Note: the PDK is modified. The flow below ran on ASAP7 with modified .lib files, in which the cells' delays, pin capacitances and power were randomly rescaled. The results are therefore not those of the original ASAP7. The other PDK files (.lef, .gds, wire RC) are unchanged.

<file path="src/rtl/tc_abs_pipe_if.sv">
// Ready/valid stream bundle for tc_abs_pipe: input beat (a, sat) and result beat (fs_0, ovf).
// The master side is the surrounding datapath; the slave side is the abs unit.
interface tc_abs_pipe_if #(
    parameter int unsigned WIDTH = 16,
    parameter int unsigned LANES = 1
);
    logic                     in_valid;
    logic                     in_ready;
    logic [LANES*WIDTH-1:0]   a;
    logic                     sat;
    logic                     out_valid;
    logic                     out_ready;
    logic [LANES*WIDTH-1:0]   fs_0;
    logic [LANES-1:0]         ovf;

    modport master (
        output in_valid, a, sat, out_ready,
        input  in_ready, out_valid, fs_0, ovf
    );

    modport slave (
        input  in_valid, a, sat, out_ready,
        output in_ready, out_valid, fs_0, ovf
    );
endinterface

</file>
<file path="src/rtl/tc_abs_pipe.sv">
// Multi-lane two's-complement absolute value behind a LATENCY-deep valid/ready pipeline,
// with per-beat wrap/saturate of MIN and a saturating count of overflowing output beats.
module tc_abs_pipe #(
    parameter int unsigned WIDTH   = 16,
    parameter int unsigned LANES   = 1,
    parameter int unsigned LATENCY = 2,
    parameter int unsigned CW      = 8
) (
    input  logic          clk,
    input  logic          rst,
    input  logic          clr,
    output logic [CW-1:0] ovf_count,
    tc_abs_pipe_if.slave  bus
);
    localparam int unsigned DW = LANES * WIDTH;
    localparam logic [WIDTH-1:0] MIN_VAL = {1'b1, {(WIDTH-1){1'b0}}};
    localparam logic [WIDTH-1:0] MAX_VAL = {1'b0, {(WIDTH-1){1'b1}}};

    logic [DW-1:0]      abs_d;
    logic [LANES-1:0]   ovf_d;
    logic [LATENCY-1:0] rdy;
    logic [LATENCY-1:0] v_vec;
    logic [DW-1:0]      d_all [LATENCY];
    logic [LANES-1:0]   o_all [LATENCY];
    logic [CW-1:0]      cnt_q;
    logic               out_xfer;

    // Per-lane abs; MIN has no positive counterpart so it wraps to itself or clamps to MAX
    for (genvar l = 0; l < LANES; l++) begin : g_lane
        logic [WIDTH-1:0] x;
        assign x        = bus.a[l*WIDTH +: WIDTH];
        assign ovf_d[l] = (x == MIN_VAL);
        assign abs_d[l*WIDTH +: WIDTH] =
            !x[WIDTH-1] ? x :
            ovf_d[l]    ? (bus.sat ? MAX_VAL : MIN_VAL) :
                          WIDTH'(~x + WIDTH'(1));
    end

    // Stage s may load when out_ready is high or any stage from s to the tail is empty
    for (genvar s = 0; s < LATENCY; s++) begin : g_stage
        logic             up_v;
        logic [DW-1:0]    up_d;
        logic [LANES-1:0] up_o;
        logic             v_q;
        logic [DW-1:0]    d_q;
        logic [LANES-1:0] o_q;

        if (s == 0) begin : g_head
            assign up_v = bus.in_valid;
            assign up_d = abs_d;
            assign up_o = ovf_d;
        end else begin : g_body
            assign up_v = v_vec[s-1];
            assign up_d = d_all[s-1];
            assign up_o = o_all[s-1];
        end

        assign rdy[s] = bus.out_ready || !(&v_vec[LATENCY-1:s]);

        always_ff @(posedge clk) begin
            if (rst) begin
                v_q <= 1'b0;
                d_q <= '0;
                o_q <= '0;
            end else if (rdy[s]) begin
                v_q <= up_v;
                if (up_v) begin
                    d_q <= up_d;
                    o_q <= up_o;
                end
            end
        end

        assign v_vec[s] = v_q;
        assign d_all[s] = d_q;
        assign o_all[s] = o_q;
    end

    assign bus.in_ready  = rdy[0];
    assign bus.out_valid = v_vec[LATENCY-1];
    assign bus.fs_0      = d_all[LATENCY-1];
    assign bus.ovf       = o_all[LATENCY-1];

    assign out_xfer = v_vec[LATENCY-1] && bus.out_ready;

    // clr wins over a coincident overflow transfer; the count sticks at all-ones
    always_ff @(posedge clk) begin
        if (rst) begin
            cnt_q <= '0;
        end else if (clr) begin
            cnt_q <= '0;
        end else if (out_xfer && (|o_all[LATENCY-1]) && (cnt_q != {CW{1'b1}})) begin
            cnt_q <= cnt_q + CW'(1);
        end
    end

    assign ovf_count = cnt_q;
endmodule

</file>
<file path="src/flat_wrapper.sv">
// flat-port wrapper written by rule: the top's interface ports become plain ports
module tc_abs_pipe_flat 
#(
    parameter int unsigned WIDTH   = 16,
    parameter int unsigned LANES   = 1,
    parameter int unsigned LATENCY = 2,
    parameter int unsigned CW      = 8
)
  (clk, rst, clr, ovf_count, bus_in_valid, bus_a, bus_sat, bus_out_ready, bus_in_ready, bus_out_valid, bus_fs_0, bus_ovf);
  tc_abs_pipe_if #(.WIDTH(WIDTH), .LANES(LANES)) bus_i ();
  input  logic clk;
  input  logic rst;
  input  logic clr;
  output logic [CW-1:0] ovf_count;
  input wire logic [$bits(bus_i.in_valid)-1:0] bus_in_valid;
  input wire logic [$bits(bus_i.a)-1:0] bus_a;
  input wire logic [$bits(bus_i.sat)-1:0] bus_sat;
  input wire logic [$bits(bus_i.out_ready)-1:0] bus_out_ready;
  output wire logic [$bits(bus_i.in_ready)-1:0] bus_in_ready;
  output wire logic [$bits(bus_i.out_valid)-1:0] bus_out_valid;
  output wire logic [$bits(bus_i.fs_0)-1:0] bus_fs_0;
  output wire logic [$bits(bus_i.ovf)-1:0] bus_ovf;
  assign bus_i.in_valid = bus_in_valid;
  assign bus_i.a = bus_a;
  assign bus_i.sat = bus_sat;
  assign bus_i.out_ready = bus_out_ready;
  assign bus_in_ready = bus_i.in_ready;
  assign bus_out_valid = bus_i.out_valid;
  assign bus_fs_0 = bus_i.fs_0;
  assign bus_ovf = bus_i.ovf;
  tc_abs_pipe #(.WIDTH(WIDTH), .LANES(LANES), .LATENCY(LATENCY), .CW(CW)) u_core (.clk(clk), .rst(rst), .clr(clr), .ovf_count(ovf_count), .bus(bus_i));
endmodule
</file>
<file path="config.mk">
export PLATFORM = asap7
export DESIGN_NAME = tc_abs_pipe_flat
export DESIGN_NICKNAME = d
export VERILOG_FILES = /design/src/rtl/tc_abs_pipe_if.sv /design/src/rtl/tc_abs_pipe.sv /design/src/flat_wrapper.sv
export SDC_FILE = /design/constraint.sdc
export NUM_CORES = 1
export LEC_CHECK = 0
export ABC_AREA = 1
export BUFFER_PORTS_ARGS = -buffer_cell BUFx3_ASAP7_75t_R
export CELL_PAD_IN_SITES_DETAIL_PLACEMENT = 2
export CELL_PAD_IN_SITES_GLOBAL_PLACEMENT = 2
export CORE_MARGIN = 2.5
export CORE_UTILIZATION = 36
export CORNER = WC
export DETAILED_ROUTE_END_ITERATION = 16
export GPL_TIMING_DRIVEN = 0
export HOLD_SLACK_MARGIN = 6.0
export PLACE_DENSITY_LB_ADDON = 0.1
export SYNTH_ARGS = -nofsm -noshare
export SYNTH_HDL_FRONTEND = slang
export SYNTH_SLANG_ARGS = --single-unit
export WC_NLDM_LIB_FILES = /design/modified/asap7sc7p5t_AO_RVT_SS_nldm_211120.lib /design/modified/asap7sc7p5t_INVBUF_RVT_SS_nldm_220122.lib /design/modified/asap7sc7p5t_OA_RVT_SS_nldm_211120.lib /design/modified/asap7sc7p5t_SIMPLE_RVT_SS_nldm_211120.lib /design/modified/asap7sc7p5t_SEQ_RVT_SS_nldm_220123.lib
</file>
<file path="constraint.sdc">
# times in ps, capacitances in fF
create_clock -name clk -period 230 [get_ports clk]
set_input_delay 34.5 -clock clk [delete_from_list [all_inputs] [get_ports clk]]
set_output_delay 34.5 -clock clk [all_outputs]
set_load 5 [all_outputs]
</file>
<file path="asap7_excerpts/config.mk">
# From asap7/config.mk (excerpt)
# The design's config.mk overrides what is set with ?=.
export DONT_USE_CELLS          = *x1p*_ASAP7* *xp*_ASAP7*
export DONT_USE_CELLS          += SDF* ICG*
export MIN_ROUTING_LAYER       ?= M2
export MIN_CLK_ROUTING_LAYER   ?= M4
export MAX_ROUTING_LAYER       ?= M7
</file>
<file path="asap7_excerpts/tech.lef">
# From asap7/lef/asap7_tech_1x_201209.lef (excerpt)
LAYER M1
  TYPE ROUTING ;
  DIRECTION VERTICAL ;
  PITCH 0.036 ;
  WIDTH 0.018 ;
END M1
LAYER M2
  TYPE ROUTING ;
  DIRECTION HORIZONTAL ;
  WIDTH 0.018 ;
  PITCH 0.045 0.036 ;
END M2
LAYER M3
  TYPE ROUTING ;
  DIRECTION VERTICAL ;
  PITCH 0.036 ;
  WIDTH 0.018 ;
END M3
LAYER M4
  TYPE ROUTING ;
  DIRECTION HORIZONTAL ;
  PITCH 0.048 ;
  WIDTH 0.024 ;
END M4
LAYER M5
  TYPE ROUTING ;
  DIRECTION VERTICAL ;
  PITCH 0.048 ;
  WIDTH 0.024 ;
END M5
LAYER M6
  TYPE ROUTING ;
  DIRECTION HORIZONTAL ;
  PITCH 0.064 ;
  WIDTH 0.032 ;
END M6
LAYER M7
  TYPE ROUTING ;
  DIRECTION VERTICAL ;
  PITCH 0.064 ;
  WIDTH 0.032 ;
  TYPE ROUTING ;
  DIRECTION VERTICAL ;
END M7
# From asap7/lef/asap7sc7p5t_28_R_1x_220121a.lef (excerpt)
SITE asap7sc7p5t
  CLASS CORE ;
  SIZE 0.054 BY 0.270 ;
END asap7sc7p5t
</file>
<file path="asap7_excerpts/setRC.tcl">
# From asap7/setRC.tcl (excerpt)
# kohm/um and fF/um, for estimates until the routed wires are extracted.
set_layer_rc -layer M2 -resistance 4.62311E-02 -capacitance 1.84542E-01
set_layer_rc -layer M3 -resistance 3.63251E-02 -capacitance 1.53955E-01
set_layer_rc -layer M4 -resistance 2.03083E-02 -capacitance 1.89434E-01
set_layer_rc -layer M5 -resistance 1.93005E-02 -capacitance 1.71593E-01
set_layer_rc -layer M6 -resistance 1.18619E-02 -capacitance 1.76146E-01
set_layer_rc -layer M7 -resistance 1.25311E-02 -capacitance 1.47030E-01
set_wire_rc -signal -resistance 3.23151E-02 -capacitance 1.73323E-01
set_wire_rc -clock -resistance 5.13971E-02 -capacitance 1.44549E-01
</file>
<file path="asap7_excerpts/modified/cells.lib">
/* Modified .lib (not the original ASAP7 values) */
/* An excerpt, not the whole library; the values are the modified ones that the flow read. It holds,
   for a selection of cell families, the type with the most total area after synthesis of run 1.
   Some cells of the worst setup path after layout of run 1 are included. Some of that path's arcs
   have their delay table, with only the index points near the path's slews and loads. The other
   tables are samples, cut to their first index points. All files have the units and conditions of
   the first. Other cells, attributes and tables are omitted. */
/* /design/modified/asap7sc7p5t_AO_RVT_SS_nldm_211120.lib (modified) */
library (asap7sc7p5t_AO_RVT_SS_nldm_211120) {
  delay_model : table_lookup;
  capacitive_load_unit (1,ff);
  leakage_power_unit : "1pW";
  time_unit : "1ps";
  voltage_unit : "1V";
  nom_voltage : 0.63;
  lu_table_template (delay_template_7x7_x1) {
    variable_1 : input_net_transition;
    variable_2 : total_output_net_capacitance;
  }
  power_lut_template (power_template_7x7_x1) {
    variable_1 : input_transition_time;
    variable_2 : total_output_net_capacitance;
  }
  cell (AOI21x1_ASAP7_75t_R) {
    area : 0.11664;
    leakage_power () {
      value : 1754.51;
    }
    pin (Y) {
      direction : output;
      function : "(!A1 * !B) + (!A2 * !B)";
      max_capacitance : 23.04;
      timing () {
        related_pin : "A1";
        timing_sense : negative_unate;
        timing_type : combinational;
        cell_rise (delay_template_7x7_x1) {
          index_1 ("5, 10");
          index_2 ("0.36, 0.72, 1.44");
          values ( \
            "7.58803, 9.1367, 12.1186", \
            "8.33704, 9.89699, 12.922" \
          );
        }
      }
      internal_power () {
        related_pin : "B";
        when : "(!A1 * !A2)";
        rise_power (power_template_7x7_x1) {
          index_1 ("5, 10");
          index_2 ("0.36, 0.72, 1.44");
          values ( \
            "0.180587, 0.182798, 0.184949", \
            "0.177475, 0.178647, 0.181691" \
          );
        }
      }
    }
    pin (A1) {
      direction : input;
      capacitance : 0.720615;
    }
    pin (A2) {
      direction : input;
      capacitance : 0.619746;
    }
    pin (B) {
      direction : input;
      capacitance : 0.746445;
    }
  }
}
/* /design/modified/asap7sc7p5t_INVBUF_RVT_SS_nldm_220122.lib (modified) */
library (asap7sc7p5t_INVBUF_RVT_SS_nldm_211120) {
  lu_table_template (delay_template_7x7_x1) {
    variable_1 : input_net_transition;
    variable_2 : total_output_net_capacitance;
  }
  power_lut_template (power_template_7x7_x1) {
    variable_1 : input_transition_time;
    variable_2 : total_output_net_capacitance;
  }
  cell (BUFx2_ASAP7_75t_R) {
    area : 0.0729;
    leakage_power () {
      value : 1961.34;
    }
    pin (Y) {
      direction : output;
      function : "A";
      max_capacitance : 92.16;
    }
    pin (A) {
      direction : input;
      capacitance : 0.430525;
    }
  }
  cell (BUFx3_ASAP7_75t_R) {
    area : 0.08748;
    pin (Y) {
      direction : output;
      function : "A";
      max_capacitance : 92.16;
      timing () {
        related_pin : "A";
        timing_sense : positive_unate;
        timing_type : combinational;
        cell_rise (delay_template_7x7_x1) {
          index_1 ("5, 10");
          index_2 ("1.44, 2.88");
          values ( \
            "11.4545, 13.4553", \
            "12.3939, 14.3862" \
          );
        }
      }
    }
    pin (A) {
      direction : input;
      capacitance : 0.499551;
    }
  }
  cell (INVx1_ASAP7_75t_R) {
    area : 0.04374;
    leakage_power () {
      value : 1216.31;
    }
    pin (Y) {
      direction : output;
      function : "!A";
      max_capacitance : 46.08;
      timing () {
        related_pin : "A";
        timing_sense : negative_unate;
        timing_type : combinational;
        cell_fall (delay_template_7x7_x1) {
          index_1 ("20, 40");
          index_2 ("1.44, 2.88");
          values ( \
            "9.32213, 13.0997", \
            "12.7081, 17.2391" \
          );
        }
      }
      internal_power () {
        related_pin : "A";
        rise_power (power_template_7x7_x1) {
          index_1 ("5, 10");
          index_2 ("0.72, 1.44");
          values ( \
            "0.111219, 0.112936", \
            "0.10804, 0.110487" \
          );
        }
      }
    }
    pin (A) {
      direction : input;
      capacitance : 0.480376;
    }
  }
}
/* /design/modified/asap7sc7p5t_OA_RVT_SS_nldm_211120.lib (modified) */
library (asap7sc7p5t_OA_RVT_SS_nldm_211120) {
  lu_table_template (delay_template_7x7_x1) {
    variable_1 : input_net_transition;
    variable_2 : total_output_net_capacitance;
  }
  cell (OA211x2_ASAP7_75t_R) {
    area : 0.11664;
    leakage_power () {
      value : 2177.38;
    }
    pin (Y) {
      direction : output;
      function : "(A1 * B * C) + (A2 * B * C)";
      max_capacitance : 92.16;
    }
    pin (A1) {
      direction : input;
      capacitance : 0.371065;
    }
    pin (A2) {
      direction : input;
      capacitance : 0.39475;
    }
    pin (B) {
      direction : input;
      capacitance : 0.299252;
    }
    pin (C) {
      direction : input;
      capacitance : 0.307628;
    }
  }
  cell (OAI21x1_ASAP7_75t_R) {
    area : 0.11664;
    pin (Y) {
      direction : output;
      function : "(!A1 * !A2) + (!B)";
      max_capacitance : 46.08;
      timing () {
        related_pin : "A1";
        timing_sense : negative_unate;
        timing_type : combinational;
        cell_rise (delay_template_7x7_x1) {
          index_1 ("5, 10, 20");
          index_2 ("1.44, 2.88");
          values ( \
            "10.4878, 15.3685", \
            "11.2238, 16.1395", \
            "12.8335, 17.7582" \
          );
        }
      }
    }
    pin (A1) {
      direction : input;
      capacitance : 0.843157;
    }
    pin (A2) {
      direction : input;
      capacitance : 0.716981;
    }
    pin (B) {
      direction : input;
      capacitance : 0.957399;
    }
  }
}
/* /design/modified/asap7sc7p5t_SIMPLE_RVT_SS_nldm_211120.lib (modified) */
library (asap7sc7p5t_SIMPLE_RVT_SS_nldm_211120) {
  lu_table_template (delay_template_7x7_x1) {
    variable_1 : input_net_transition;
    variable_2 : total_output_net_capacitance;
  }
  cell (AND2x2_ASAP7_75t_R) {
    area : 0.08748;
    leakage_power () {
      value : 2077.78;
    }
    pin (Y) {
      direction : output;
      function : "(A * B)";
      max_capacitance : 92.16;
      timing () {
        related_pin : "B";
        timing_sense : positive_unate;
        timing_type : combinational;
        cell_rise (delay_template_7x7_x1) {
          index_1 ("20, 40");
          index_2 ("2.88, 5.76");
          values ( \
            "26.5849, 33.4954", \
            "30.9106, 37.8058" \
          );
        }
      }
    }
    pin (A) {
      direction : input;
      capacitance : 0.443021;
    }
    pin (B) {
      direction : input;
      capacitance : 0.485484;
    }
  }
  cell (NAND2x1_ASAP7_75t_R) {
    area : 0.08748;
    leakage_power () {
      value : 1703.23;
    }
    pin (Y) {
      direction : output;
      function : "(!A) + (!B)";
      max_capacitance : 46.08;
      timing () {
        related_pin : "A";
        timing_sense : negative_unate;
        timing_type : combinational;
        cell_rise (delay_template_7x7_x1) {
          index_1 ("5, 10, 20");
          index_2 ("0.72, 1.44, 2.88");
          values ( \
            "11.6241, 15.3099, 22.5263", \
            "12.9009, 16.6184, 23.8647", \
            "15.6481, 19.343, 26.5896" \
          );
        }
      }
    }
    pin (A) {
      direction : input;
      capacitance : 0.91565;
    }
    pin (B) {
      direction : input;
      capacitance : 0.9152;
    }
  }
  cell (NOR2x1_ASAP7_75t_R) {
    area : 0.08748;
    leakage_power () {
      value : 2177.57;
    }
    pin (Y) {
      direction : output;
      function : "(!A * !B)";
      max_capacitance : 46.08;
    }
    pin (A) {
      direction : input;
      capacitance : 0.836782;
    }
    pin (B) {
      direction : input;
      capacitance : 0.850532;
    }
  }
  cell (NOR2x2_ASAP7_75t_R) {
    area : 0.1458;
    pin (Y) {
      direction : output;
      function : "(!A * !B)";
      max_capacitance : 92.16;
      timing () {
        related_pin : "A";
        timing_sense : negative_unate;
        timing_type : combinational;
        cell_rise (delay_template_7x7_x1) {
          index_1 ("20, 40, 80");
          index_2 ("1.44, 2.88");
          values ( \
            "12.5522, 15.8198", \
            "15.1317, 18.9918", \
            "18.2558, 23.1649" \
          );
        }
      }
    }
    pin (A) {
      direction : input;
      capacitance : 1.61102;
    }
    pin (B) {
      direction : input;
      capacitance : 1.71523;
    }
  }
  cell (OR4x1_ASAP7_75t_R) {
    area : 0.10206;
    leakage_power () {
      value : 1032.95;
    }
    pin (Y) {
      direction : output;
      function : "(A) + (B) + (C) + (D)";
      max_capacitance : 46.08;
      timing () {
        related_pin : "A";
        timing_sense : positive_unate;
        timing_type : combinational;
        cell_rise (delay_template_7x7_x1) {
          index_1 ("5, 10");
          index_2 ("0.72, 1.44");
          values ( \
            "15.2732, 19.1395", \
            "16.758, 20.6249" \
          );
        }
      }
    }
    pin (A) {
      direction : input;
      capacitance : 0.45981;
    }
    pin (B) {
      direction : input;
      capacitance : 0.4232;
    }
    pin (C) {
      direction : input;
      capacitance : 0.419858;
    }
    pin (D) {
      direction : input;
      capacitance : 0.435705;
    }
  }
  cell (XOR2x2_ASAP7_75t_R) {
    area : 0.16038;
    leakage_power () {
      value : 3686.51;
    }
    pin (Y) {
      direction : output;
      function : "(A * !B) + (!A * B)";
      max_capacitance : 92.16;
      timing () {
        related_pin : "A";
        timing_sense : positive_unate;
        timing_type : combinational;
        when : "!B";
        cell_rise (delay_template_7x7_x1) {
          index_1 ("5, 10, 20");
          index_2 ("1.44, 2.88");
          values ( \
            "28.833, 34.1623", \
            "30.1043, 35.4223", \
            "32.2945, 37.6122" \
          );
        }
      }
    }
    pin (A) {
      direction : input;
      capacitance : 0.838782;
    }
    pin (B) {
      direction : input;
      capacitance : 0.892144;
    }
  }
}
/* /design/modified/asap7sc7p5t_SEQ_RVT_SS_nldm_220123.lib (modified) */
library (asap7sc7p5t_SEQ_RVT_SS_nldm_220123) {
  lu_table_template (delay_template_7x7) {
    variable_1 : input_net_transition;
    variable_2 : total_output_net_capacitance;
  }
  power_lut_template (passive_power_template_7x1) {
    variable_1 : input_transition_time;
  }
  cell (DFFHQNx1_ASAP7_75t_R) {
    area : 0.2916;
    leakage_power () {
      value : 2738.97;
    }
    pin (QN) {
      direction : output;
      function : "IQN";
      max_capacitance : 46.08;
      timing () {
        related_pin : "CLK";
        timing_sense : non_unate;
        timing_type : rising_edge;
        cell_fall (delay_template_7x7) {
          index_1 ("10, 20, 40");
          index_2 ("2.88, 5.76");
          values ( \
            "54.3691, 65.6056", \
            "56.4986, 67.7397", \
            "60.5287, 71.7717" \
          );
        }
      }
    }
    pin (CLK) {
      direction : input;
      capacitance : 0.30818;
      internal_power () {
        when : "(!D * !QN)";
        fall_power (passive_power_template_7x1) {
          index_1 ("5, 10, 20");
          values ( \
            "0.685979, 0.682782, 0.676555" \
          );
        }
      }
    }
    pin (D) {
      direction : input;
      capacitance : 0.362061;
    }
    ff (IQN,IQNN) {
      clocked_on : "CLK";
      next_state : "!D";
    }
  }
}
</file>
(results with the modified .lib)
Yosys cells after proc, flatten, opt, wreduce, memory -nomap -nowiden
Cells that the tools add are included.
Word-level totals
  ROM bits: 0
  register bits after elaboration: 44
  memories: 0
  memory bits (writable): 0
  bits in latches: 0
Operators by class
  add/subtract/negate cells: 2
  reduce and logical (&&, ||, !) cells: 11
  multipliers: 0
  eq/ne operators: 2
  shift-type cells: 0
  div/mod/pow operators: 0
  magnitude comparators: 0
  bitwise logic cells: 1
  muxes and demuxes: 3
Operator list (count)
  $mux 16: 3
  $add 16x1->16 const B: 1
  $eq 16x16->1 const B: 1
  $not 16->16: 1
  $add 8x1->8 const B: 1
  $ne 8x8->1 const B: 1
  $reduce_and 2->1: 3
  $logic_and 1x1->1: 3
  $logic_not 1->1: 2
  $logic_or 1x1->1: 2
  $reduce_or 2->1: 1

Depth between registers and ports, before layout
Gate-level depths: netlist of run 1.
  depth in word-level cells: 4
  gate-level depth with buffers: 9
  depth with buffers taken out: 9

Least setup slack after synthesis of run 1
No wires, ideal clock.
  path type: register -> register
  start: register u_core.cnt_q[0] (netlist: u_core.ovf_count[0])
  end: register u_core.cnt_q[4] (netlist: u_core.ovf_count[4])
  slack: 40.7 ps
  buffers on the path: 2
  period minus slack after synthesis: 189.3 ps
  cell stages (with the launch flop): 10
  library setup time: 15.3 ps
  data required time: 214.7 ps
  arrival: 174.0 ps
  cell sequence: DFFHQNx1 NOR2x2 AND2x2 INVx1 OAI21x1 BUFx6f OAI21x1 INVx1 OA21x2 BUFx3
On the way
  cells in the longest elaborated chain, start to end: 2
  elaborated cells between the ends (all ways): 3
  classes of those cells: add/sub: 1; eq/ne: 1; reduce/logical: 1
RTL lines
  start: declaration: line tc_abs_pipe.sv:25  | logic [CW-1:0] cnt_q;
  start signal: assignment: line tc_abs_pipe.sv:93  | cnt_q <= cnt_q + CW'(1);
  branches (longest 2 deep; another with $add 8x1->8)
Parallel ways; which one is timed is not known.
A chain may end at the register's enable or synchronous reset.

Worst setup path in the final report of run 1
Same ends and word-level chain as after synthesis.

Use of the excerpt's cells after synthesis of run 1
Cells by type
  DFFHQNx1: count 44, area 12.830 um2
  AOI21x1: count 26, area 3.033 um2
  INVx1: count 63, area 2.756 um2
  NAND2x1: count 29, area 2.537 um2
  OA211x2: count 17, area 1.983 um2
  BUFx2: count 26, area 1.895 um2
  NOR2x1: count 18, area 1.575 um2
  NOR2x2: count 9, area 1.312 um2
  XOR2x2: count 6, area 0.962 um2
  OAI21x1: count 8, area 0.933 um2
  BUFx3: count 4, area 0.350 um2
  AND2x2: count 3, area 0.262 um2
  OR4x1: count 1, area 0.102 um2
  other types (20): count 63, area 7.246 um2
  all cells: count 317, area 37.777 um2

Cell delays on the worst setup path of the routed design of run 1
With extracted wires. A load is pins plus wire; the timer also models wire resistance, so a delay can differ from the table's value at that load.
Start of the path
  path type: register -> register
  clock arrival at the launching flip-flop: 36.8 ps
Arc by arc
  DFFHQNx1: timing arc CLK -> QN, edge in and out rise -> fall, input wire delay 0.0 ps, input slew 24.2 ps, load 3.68 fF, arc delay 60.4 ps
  NOR2x2: timing arc A -> Y, edge in and out fall -> rise, input wire delay 0.2 ps, input slew 37.8 ps, load 2.61 fF, arc delay 17.8 ps
  AND2x2: timing arc B -> Y, edge in and out rise -> rise, input wire delay 0.2 ps, input slew 20.4 ps, load 3.05 fF, arc delay 26.9 ps
  INVx1: timing arc A -> Y, edge in and out rise -> fall, input wire delay 0.3 ps, input slew 20.7 ps, load 1.85 fF, arc delay 10.5 ps
  OAI21x1: timing arc A1 -> Y, edge in and out fall -> rise, input wire delay 0.1 ps, input slew 12.7 ps, load 2.81 fF, arc delay 16.3 ps
  BUFx6f: timing arc A -> Y, edge in and out rise -> rise, input wire delay 0.2 ps, input slew 27.3 ps, load 8.23 fF, arc delay 18.3 ps
  OAI21x1: timing arc A2 -> Y, edge in and out rise -> fall, input wire delay 0.8 ps, input slew 14.4 ps, load 0.53 fF, arc delay 6.7 ps
  INVx1: timing arc A -> Y, edge in and out fall -> rise, input wire delay 0.0 ps, input slew 10.1 ps, load 0.53 fF, arc delay 5.7 ps
  OA21x2: timing arc B -> Y, edge in and out rise -> rise, input wire delay 0.0 ps, input slew 6.4 ps, load 0.64 fF, arc delay 15.1 ps
  BUFx3: timing arc A -> Y, edge in and out rise -> rise, input wire delay 0.1 ps, input slew 7.2 ps, load 0.39 fF, arc delay 10.4 ps
End of the path
  arrival: 226.8 ps
  data required time: 259.5 ps
  slack: 32.7 ps

(results with the modified .lib)
==> results.cfg, run 1 <==
[timing]
final-hold-violation-count = 0
tightestPinTransition_ps = 51.04
finalSetupViolCount = 0
fmax_mhz = 5068
min_period_ps = 197.3
slew_headroom_pct = 84.05
drv_slew = 0
tns_ps = 0
fin_skew_ps = 4.235
rsz0062_at_grt = no
fin_crit_sh_pct = 85.78

[drt]
vias = 2449
wl_per_cell_um = 1.697
drt_iter0_markers = 42
routed_wl_um = 757
drtAntennaViolNets = 0
drc = 0
first_pass_iters = 3
via_per_inst = 5.491

[finish]
nNetsFinal = 393
n_antenna_cell = 0
layout-drive-gt1-share_pct = 39.52
seqCellArea_um2 = 12.83
multi_input_area_um2 = 18.88
final_util_pct = 43.98
area_growth_syn_to_layout_pct = 18.06
fillers = 692

[worst_setup_path]
critPathTopFamily = flip-flops
crit_type = reg -> reg
cp.required_ps = 260
cp_slowest_cell = DFFHQNx1
path_max_fanout = 10
endpoint_kind = register
crit_chain = NOR2x2 > AND2x2 > INVx1 > OAI21x1 > BUFx6f > OAI21x1 > INVx1 > OA21x2 > BUFx3
setup.worst_path.start_class = register
timing.critical_path.buf_inv = 4
slowest_delay_ps = 60
cp_data_arrival_time_ps = 227

[synth]
syn_inst = 317
syn_area_per_cell_um2 = 0.1192
synth_nets = 339
synth_cell_type_count = 33
synth-seq-cells = 44
synth-seq-area-share_pct = 33.96
yosysWarnings = 1
yosysMostFrequentCell = INVx1
synth-main-ff-cell = DFFHQNx1
netlist.area_leader.share_pct = 33.96
async_reset_ff_share_pct = 0
synth_area_leader_cell = DFFHQNx1
synthesis.area_um2 = 37.78
synth_area_leaders = DFFHQNx1, AOI21x1, INVx1
synthTopCellsByCount = INVx1, DFFHQNx1, NAND2x1

[hold_path]
hp-class = in -> reg

[global_routing]
grt_max_degree = 14
m4_usage_pct = 2.097
grt_use_m2_pct = 8.569
use_m3_pct = 7.860
gr-total-overflow = 0
grt_pass1_vias = 2603
grt-busiest-layer = M2
grt_pass1_wl_um = 1247
grt_usage_pct = 4.120

[clock_network]
cts.sinks = 44
clockBufferDepth = 2
numCtsBuffers = 5
insertion_delay_ps = 39
clk_pin_slew_ps = 27
htreeDepth = 2
cts-root-buf = BUFx2
cts_tree = built

[floorplan]
die_h_um = 15.24
dieWidth_um = 15.24
start_util_pct = 37.25
die-area_um2 = 232.3
core_area_um2 = 101.4
ios = 49
rows = 37

[pwr]
peakVddDrop_v = 0.003226
p_leak_nw = 614.5
power_density_nw_per_um2 = 10360

[placement]
hpwlAfterDp_um = 647.1
gp_congestion = 0.5228
port_buffers = 46

[job]
maxCapViolations = 0

[run_status]
status = completed
## worst min-delay path: cells and delay by family
family,cells,cell delay [ps]
AO/OA/AOI/OAI,1,7
buffers and inverters,2,20
## per-layer routing
layer | share of wire [%] | wire, um
M2 | 42 | 319
M3 | 43 | 329
M4 | 9.2 | 70
M5 | 5.0 | 38
M6 | 0 | 0
M7 | 0 | 0
## area by class of cell
cell class / instances / share of cell area (%)
Multi-Input combinational cell: 170 / 42.33
Inverter: 69 / 6.996
Clock buffer: 6 / 0.9807
Tap cell: 74 / 4.838
Clock inverter: 2 / 0.2942
Buffer: 34 / 6.603
Sequential cell: 44 / 28.77
Timing Repair Buffer: 47 / 9.186
## cell usage in the layout (no fill, tap or decap), drive strengths merged, types with 2 or more instances in the layout
cell,synthesis,routed
BUF,34,87
AND4,2,2
AO21,23,23
OA21,9,9
DFFHQN,44,44
OA211,17,17
NAND2,32,32
INV,69,71
NOR3,3,3
AOI21,26,26
AND2,3,3
OAI21,8,8
AND3,3,3
XNOR2,4,4
NOR2,27,27
XOR2,6,6
## repair_timing
action,CTS,global route
hold buffers,1,0
resized for setup,0,0
endpoints found under the hold margin,1,0
setup buffers,0,0
## power breakdown
group	switching, mW	internal (mW)
Clock	0.0450	0.0276
Combinational	0.0426	0.0497
Sequential	0.00582	0.291
Total	0.0935	0.368
## state kept, by name (all words and copies together), names as in the netlist
| name | count |
|---|---|
| u_core.bus.fs_0 | 16 |
| u_core.bus.out_valid | 1 |
| u_core.bus.ovf | 1 |
| u_core.g_stage.d_q | 16 |
| u_core.g_stage.o_q | 1 |
| u_core.g_stage.v_q | 1 |
| u_core.ovf_count | 8 |
## per-stage QoR
stage	instance area [um^2]	power, mW	std cells	hold WS [ps]	setup slack, ps
floorplan	37.78	0.3729	317	35.20	40.66
global placement	43.96	0.3991	437	51.16	30.44
detailed placement	43.96	0.3997	437	51.56	28.38
CTS	44.60	0.4671	446	7.514	30.97
global route	44.60	0.4761	446	6.341	21.40
finish	44.60	0.4623	446	9.517	32.70
## cells by family after synthesis
group / after synthesis / share of synthesized area (%)
buffers and inverters: 103 / 16.06
AND/OR/NAND/NOR: 74 / 20.88
AO/OA/AOI/OAI: 86 / 24.74
flip-flops: 44 / 33.96
XOR/XNOR: 10 / 4.361
## final timing paths
| path | from | endpoint | slack [ps] | cells after the start |
|---|---|---|---|---|
| max | u_core.ovf_count[0]$_SDFFE_PP0P_ | u_core.ovf_count[4]$_SDFFE_PP0P_ | 33 | 9 |
| min reg2reg | u_core.g_stage[0].d_q[8]$_SDFFE_PP0P_ | u_core.g_stage[0].d_q[8]$_SDFFE_PP0P_ | 52 | 2 |
| max reg2reg | u_core.ovf_count[0]$_SDFFE_PP0P_ | u_core.ovf_count[4]$_SDFFE_PP0P_ | 33 | 9 |
| min | bus_a[0] | u_core.g_stage[0].d_q[0]$_SDFFE_PP0P_ | 10 | 3 |
Note: power is estimated with default switching activity, not from simulation.
==> run 2: changes to the inputs <==
- MAX_ROUTING_LAYER: default -> M5
(results with the modified .lib)
==> run 2 against run 1 <==
Design area is the same. Clock power is essentially flat. Register-to-register slack hardly changed. Clock-buffer cell count did not move. Sequential share of layout area unchanged. Global-route usage up 1.2 points. Final cell count did not move. Sequential power about the same. Die area is the same. Non-clock buffer count unchanged. Critical endpoint unchanged.
==> results.cfg, run 2 (synthesis gave the netlist of run 1 again) <==
[drt]
drt_iter0_markers = 38
drc = 0
first_pass_iters = 3
routed_wl_um = 758
via_per_inst = 5.478
drtAntennaViolNets = 0
vias = 2443
wl_per_cell_um = 1.700

[floorplan]
ios = 49
start_util_pct = 37.25
rows = 37
dieWidth_um = 15.24
die-area_um2 = 232.3
core_area_um2 = 101.4
die_h_um = 15.24

[finish]
final_common_cell = INVx1
area_growth_syn_to_layout_pct = 18.06
layout-drive-gt1-share_pct = 39.52
fin_area_um2 = 44.60
multi_input_area_um2 = 18.88
n_antenna_cell = 0
most-common-layout-cells = INVx1, BUFx3, DFFHQNx1
nNetsFinal = 393
fillers = 692
seqCellArea_um2 = 12.83

[clock_network]
cts-root-buf = BUFx2
htreeDepth = 2
clk_pin_slew_ps = 27
insertion_delay_ps = 38
post_cts_resized = 0
postCtsSetupBuffers = 0
numCtsBuffers = 5
cts.sinks = 44
cts_tree = built
clockBufferDepth = 2

[worst_setup_path]
cp_data_arrival_time_ps = 227
cp.required_ps = 260
path_max_fanout = 10
crit_type = reg -> reg
endpoint_kind = register
setup.worst_path.start_class = register
crit_chain = NOR2x2 > AND2x2 > INVx1 > OAI21x1 > BUFx6f > OAI21x1 > INVx1 > OA21x2 > BUFx3
cp_slowest_cell = DFFHQNx1
slowest_delay_ps = 60

[pwr]
totalPowerFinal_uw = 462.0
peakVddDrop_v = 0.003226
p_leak_nw = 614.5
power_density_nw_per_um2 = 10360

[hold_path]
hp-class = in -> reg

[timing]
fin_crit_sh_pct = 85.81
setup_slack_ps = 32.64
fmax_mhz = 5067
tns_ps = 0
fin_skew_ps = 4.099
fin_hold_ws_ps = 9.195
slew_headroom_pct = 84.15
min_period_ps = 197.4
final-hold-violation-count = 0
drv_slew = 0
finalSetupViolCount = 0
rsz0062_at_grt = no
tightestPinTransition_ps = 50.73

[global_routing]
grt_pass1_vias = 2604
grt_pass1_wl_um = 1247
gr-total-overflow = 0
grt_usage_pct = 5.365
grt_max_degree = 14

[run_status]
status = completed

[placement]
place_area_um2 = 43.96
hpwlAfterDp_um = 647.1
gp_congestion = 0.5617
post-place-ws_ps = 28.33
port_buffers = 46

[job]
maxCapViolations = 0
-- run 2: worst max-delay path, delay by kind of cell, from the launching register on --
kind / cells / cell delay (ps)
AO/OA/AOI/OAI: 3 / 38
buffers and inverters: 4 / 45
flip-flops: 1 / 60
AND/OR/NAND/NOR: 2 / 45
-- run 2: path summary, 6_finish.rpt --
check	from	end	slack, ps	cells after the start
hold / removal	bus_a[0]	u_core.g_stage[0].d_q[0]$_SDFFE_PP0P_	9	3
setup reg to reg	u_core.ovf_count[0]$_SDFFE_PP0P_	u_core.ovf_count[4]$_SDFFE_PP0P_	33	9
setup / recovery	u_core.ovf_count[0]$_SDFFE_PP0P_	u_core.ovf_count[4]$_SDFFE_PP0P_	33	9
hold reg to reg	u_core.g_stage[0].d_q[2]$_SDFFE_PP0P_	u_core.g_stage[0].d_q[2]$_SDFFE_PP0P_	52	2
-- run 2: what timing repair did --
item | in CTS | in global routing
endpoints found under the setup margin | 0 | 0
endpoints found under the hold margin | 1 | 0
hold buffers | 1 | 0
-- run 2: cell type report --
type | count | share of cell area [%]
timing repair buffer | 47 | 9.186
clock inverter | 2 | 0.2942
inverter | 69 | 6.996
clock buffer | 6 | 0.9807
buffer | 34 | 6.603
sequential | 44 | 28.77
multi-input combinational | 170 | 42.33
tap | 74 | 4.838
-- run 2: routing by layer --
metal / global-route usage, % / wire [um] / vias to the layer above
M5: 1.614 / 38 / 0
M6: - / 0 / 0
M1: - / - / 1069
M2: 8.584 / 319 / 1274
M7: - / 0 / -
M4: 2.097 / 69 / 26
M3: 7.873 / 330 / 74
-- run 2: per-stage QoR --
stage               std cells  util, %
detailed placement        437    43.34
floorplan                 317        -
global placement          437    43.34
global route              446    43.98
finish                    446    43.98
CTS                       446    43.98
-- run 2: where the power goes --
group	leakage, nW	internal (mW)	switching, mW
Sequential	104	0.291	0.00582
Combinational	501	0.0497	0.0425
Clock	8.92	0.0276	0.0448
==> run 3: changes to the inputs <==
- CORE_UTILIZATION: 36 -> 29
(results with the modified .lib)
==> run 3 against run 2 <==
Via count fell by 1.1%. Combinational power barely moved. Core utilization shrank 8.1 points. Fmax about the same. Non-clock buffer count down 1. Clock skew decreased by 2.1 ps. Global-route usage fell by 0.42 points. Critical endpoint unchanged. Largest power group unchanged. Highest routed layer unchanged.
==> results.cfg, run 3 (synthesis gave the netlist of run 1 again) <==
[pwr]
peakVddDrop_v = 0.003179
p_leak_nw = 620.0
power_density_nw_per_um2 = 11070

[drt]
wl_per_cell_um = 1.761
via_per_inst = 5.345
routed_wl_um = 796
drtAntennaViolNets = 0
first_pass_iters = 2
vias = 2416
drt_iter0_markers = 37
drc = 0

[worst_setup_path]
r2r_setup_slack_ps = 33
cp.required_ps = 261
setup.worst_path.start_class = register
cp_data_arrival_time_ps = 229
path_max_fanout = 10
endpoint_kind = register
crit_type = reg -> reg

[timing]
fin_hold_ws_ps = 9.011
drv_slew = 0
tightestPinTransition_ps = 48.91
setup_slack_ps = 32.56
rsz0062_at_grt = no
tns_ps = 0
slew_headroom_pct = 84.72
fin_skew_ps = 1.961
final-hold-violation-count = 0
fin_crit_sh_pct = 85.84
fmax_mhz = 5065
min_period_ps = 197.4
finalSetupViolCount = 0

[clock_network]
cts_tree = built
insertion_delay_ps = 40
htreeDepth = 2
numCtsBuffers = 5
clk_pin_slew_ps = 17
cts-root-buf = BUFx4
cts.sinks = 44
clockBufferDepth = 2
cts-hold-fix-buffers = 0
post_cts_resized = 0
postCtsSetupBuffers = 0

[floorplan]
die_h_um = 16.41
core_area_um2 = 125.5
start_util_pct = 30.09
die-area_um2 = 269.4
ios = 49
dieWidth_um = 16.41
rows = 41

[finish]
final_common_cell = INVx1
area_growth_syn_to_layout_pct = 19.26
nNetsFinal = 392
n_antenna_cell = 0
most-common-layout-cells = INVx1, BUFx3, DFFHQNx1
layout-drive-gt1-share_pct = 39.19

[placement]
port_buffers = 46
hpwlAfterDp_um = 673.9
gp_congestion = 0.5554
post-place-ws_ps = 27.21

[run_status]
status = completed

[global_routing]
grt_pass1_wl_um = 1297
gr-total-overflow = 0
grt_max_degree = 13
grt_pass1_vias = 2550
grt_usage_pct = 4.944

[hold_path]
hp-class = in -> reg

[job]
maxCapViolations = 0
## run 3: worst paths after layout
path	end	start	cells past startpoint
worst max-delay path	u_core.ovf_count[4]$_SDFFE_PP0P_	u_core.ovf_count[0]$_SDFFE_PP0P_	9
worst min-delay path	u_core.g_stage[0].d_q[14]$_SDFFE_PP0P_	bus_a[14]	4
worst max register to register	u_core.ovf_count[4]$_SDFFE_PP0P_	u_core.ovf_count[0]$_SDFFE_PP0P_	9
worst min register to register	u_core.g_stage[0].d_q[9]$_SDFFE_PP0P_	u_core.g_stage[0].d_q[9]$_SDFFE_PP0P_	2
## run 3: metrics by stage
| stage | std cells | util, % | power (mW) | cell area (um^2) |
|---|---|---|---|---|
| 2_1_floorplan | 317 | - | 0.3729 | 37.78 |
| 3_3_place_gp | 445 | 35.20 | 0.3998 | 44.19 |
| 3_5_place_dp | 445 | 35.20 | 0.4003 | 44.19 |
| 4_1_cts | 452 | 35.89 | 0.5052 | 45.05 |
| 5_1_grt | 452 | 35.89 | 0.5148 | 45.05 |
| 6_report | 452 | 35.89 | 0.4988 | 45.05 |
## run 3: routing by layer
| metal | wire, um | share of wire [%] | global-route usage, % |
|---|---|---|---|
| M7 | 0 | 0 | - |
| M6 | 0 | 0 | - |
| M3 | 344 | 43 | 6.840 |
| M5 | 35 | 4.4 | 1.428 |
| M4 | 65 | 8.2 | 1.888 |
| M2 | 351 | 44 | 8.455 |
## run 3: area by class of cell
| class | count | area, um^2 |
|---|---|---|
| plain buffers | 34 | 2.945 |
| well taps | 82 | 2.391 |
| repair buffers | 46 | 4.024 |
| clock buffers | 7 | 0.8602 |
| flip-flops and latches | 44 | 12.83 |
| fillers | 772 | 80.48 |
| multi-input cells | 170 | 18.88 |
| inverters | 69 | 3.120 |
## run 3: report_power, final
| part | total [mW] | switching (mW) | internal [mW] | leakage [nW] |
|---|---|---|---|---|
| combinational | 0.0926 | 0.0426 | 0.0495 | 500 |
| clock | 0.107 | 0.0432 | 0.0640 | 15.4 |
| sequential | 0.299 | 0.00577 | 0.293 | 104 |
| total | 0.499 | 0.0916 | 0.407 | 620 |
## run 3: critical path, cell delays in order, from the launching register on
cell and delay (ps):
DFFHQNx1 59, NOR2x2 18, AND2x2 28, INVx1 11, OAI21x1 16, BUFx6f 18, OAI21x1 7, INVx1 6
OA21x2 15, BUFx3 10
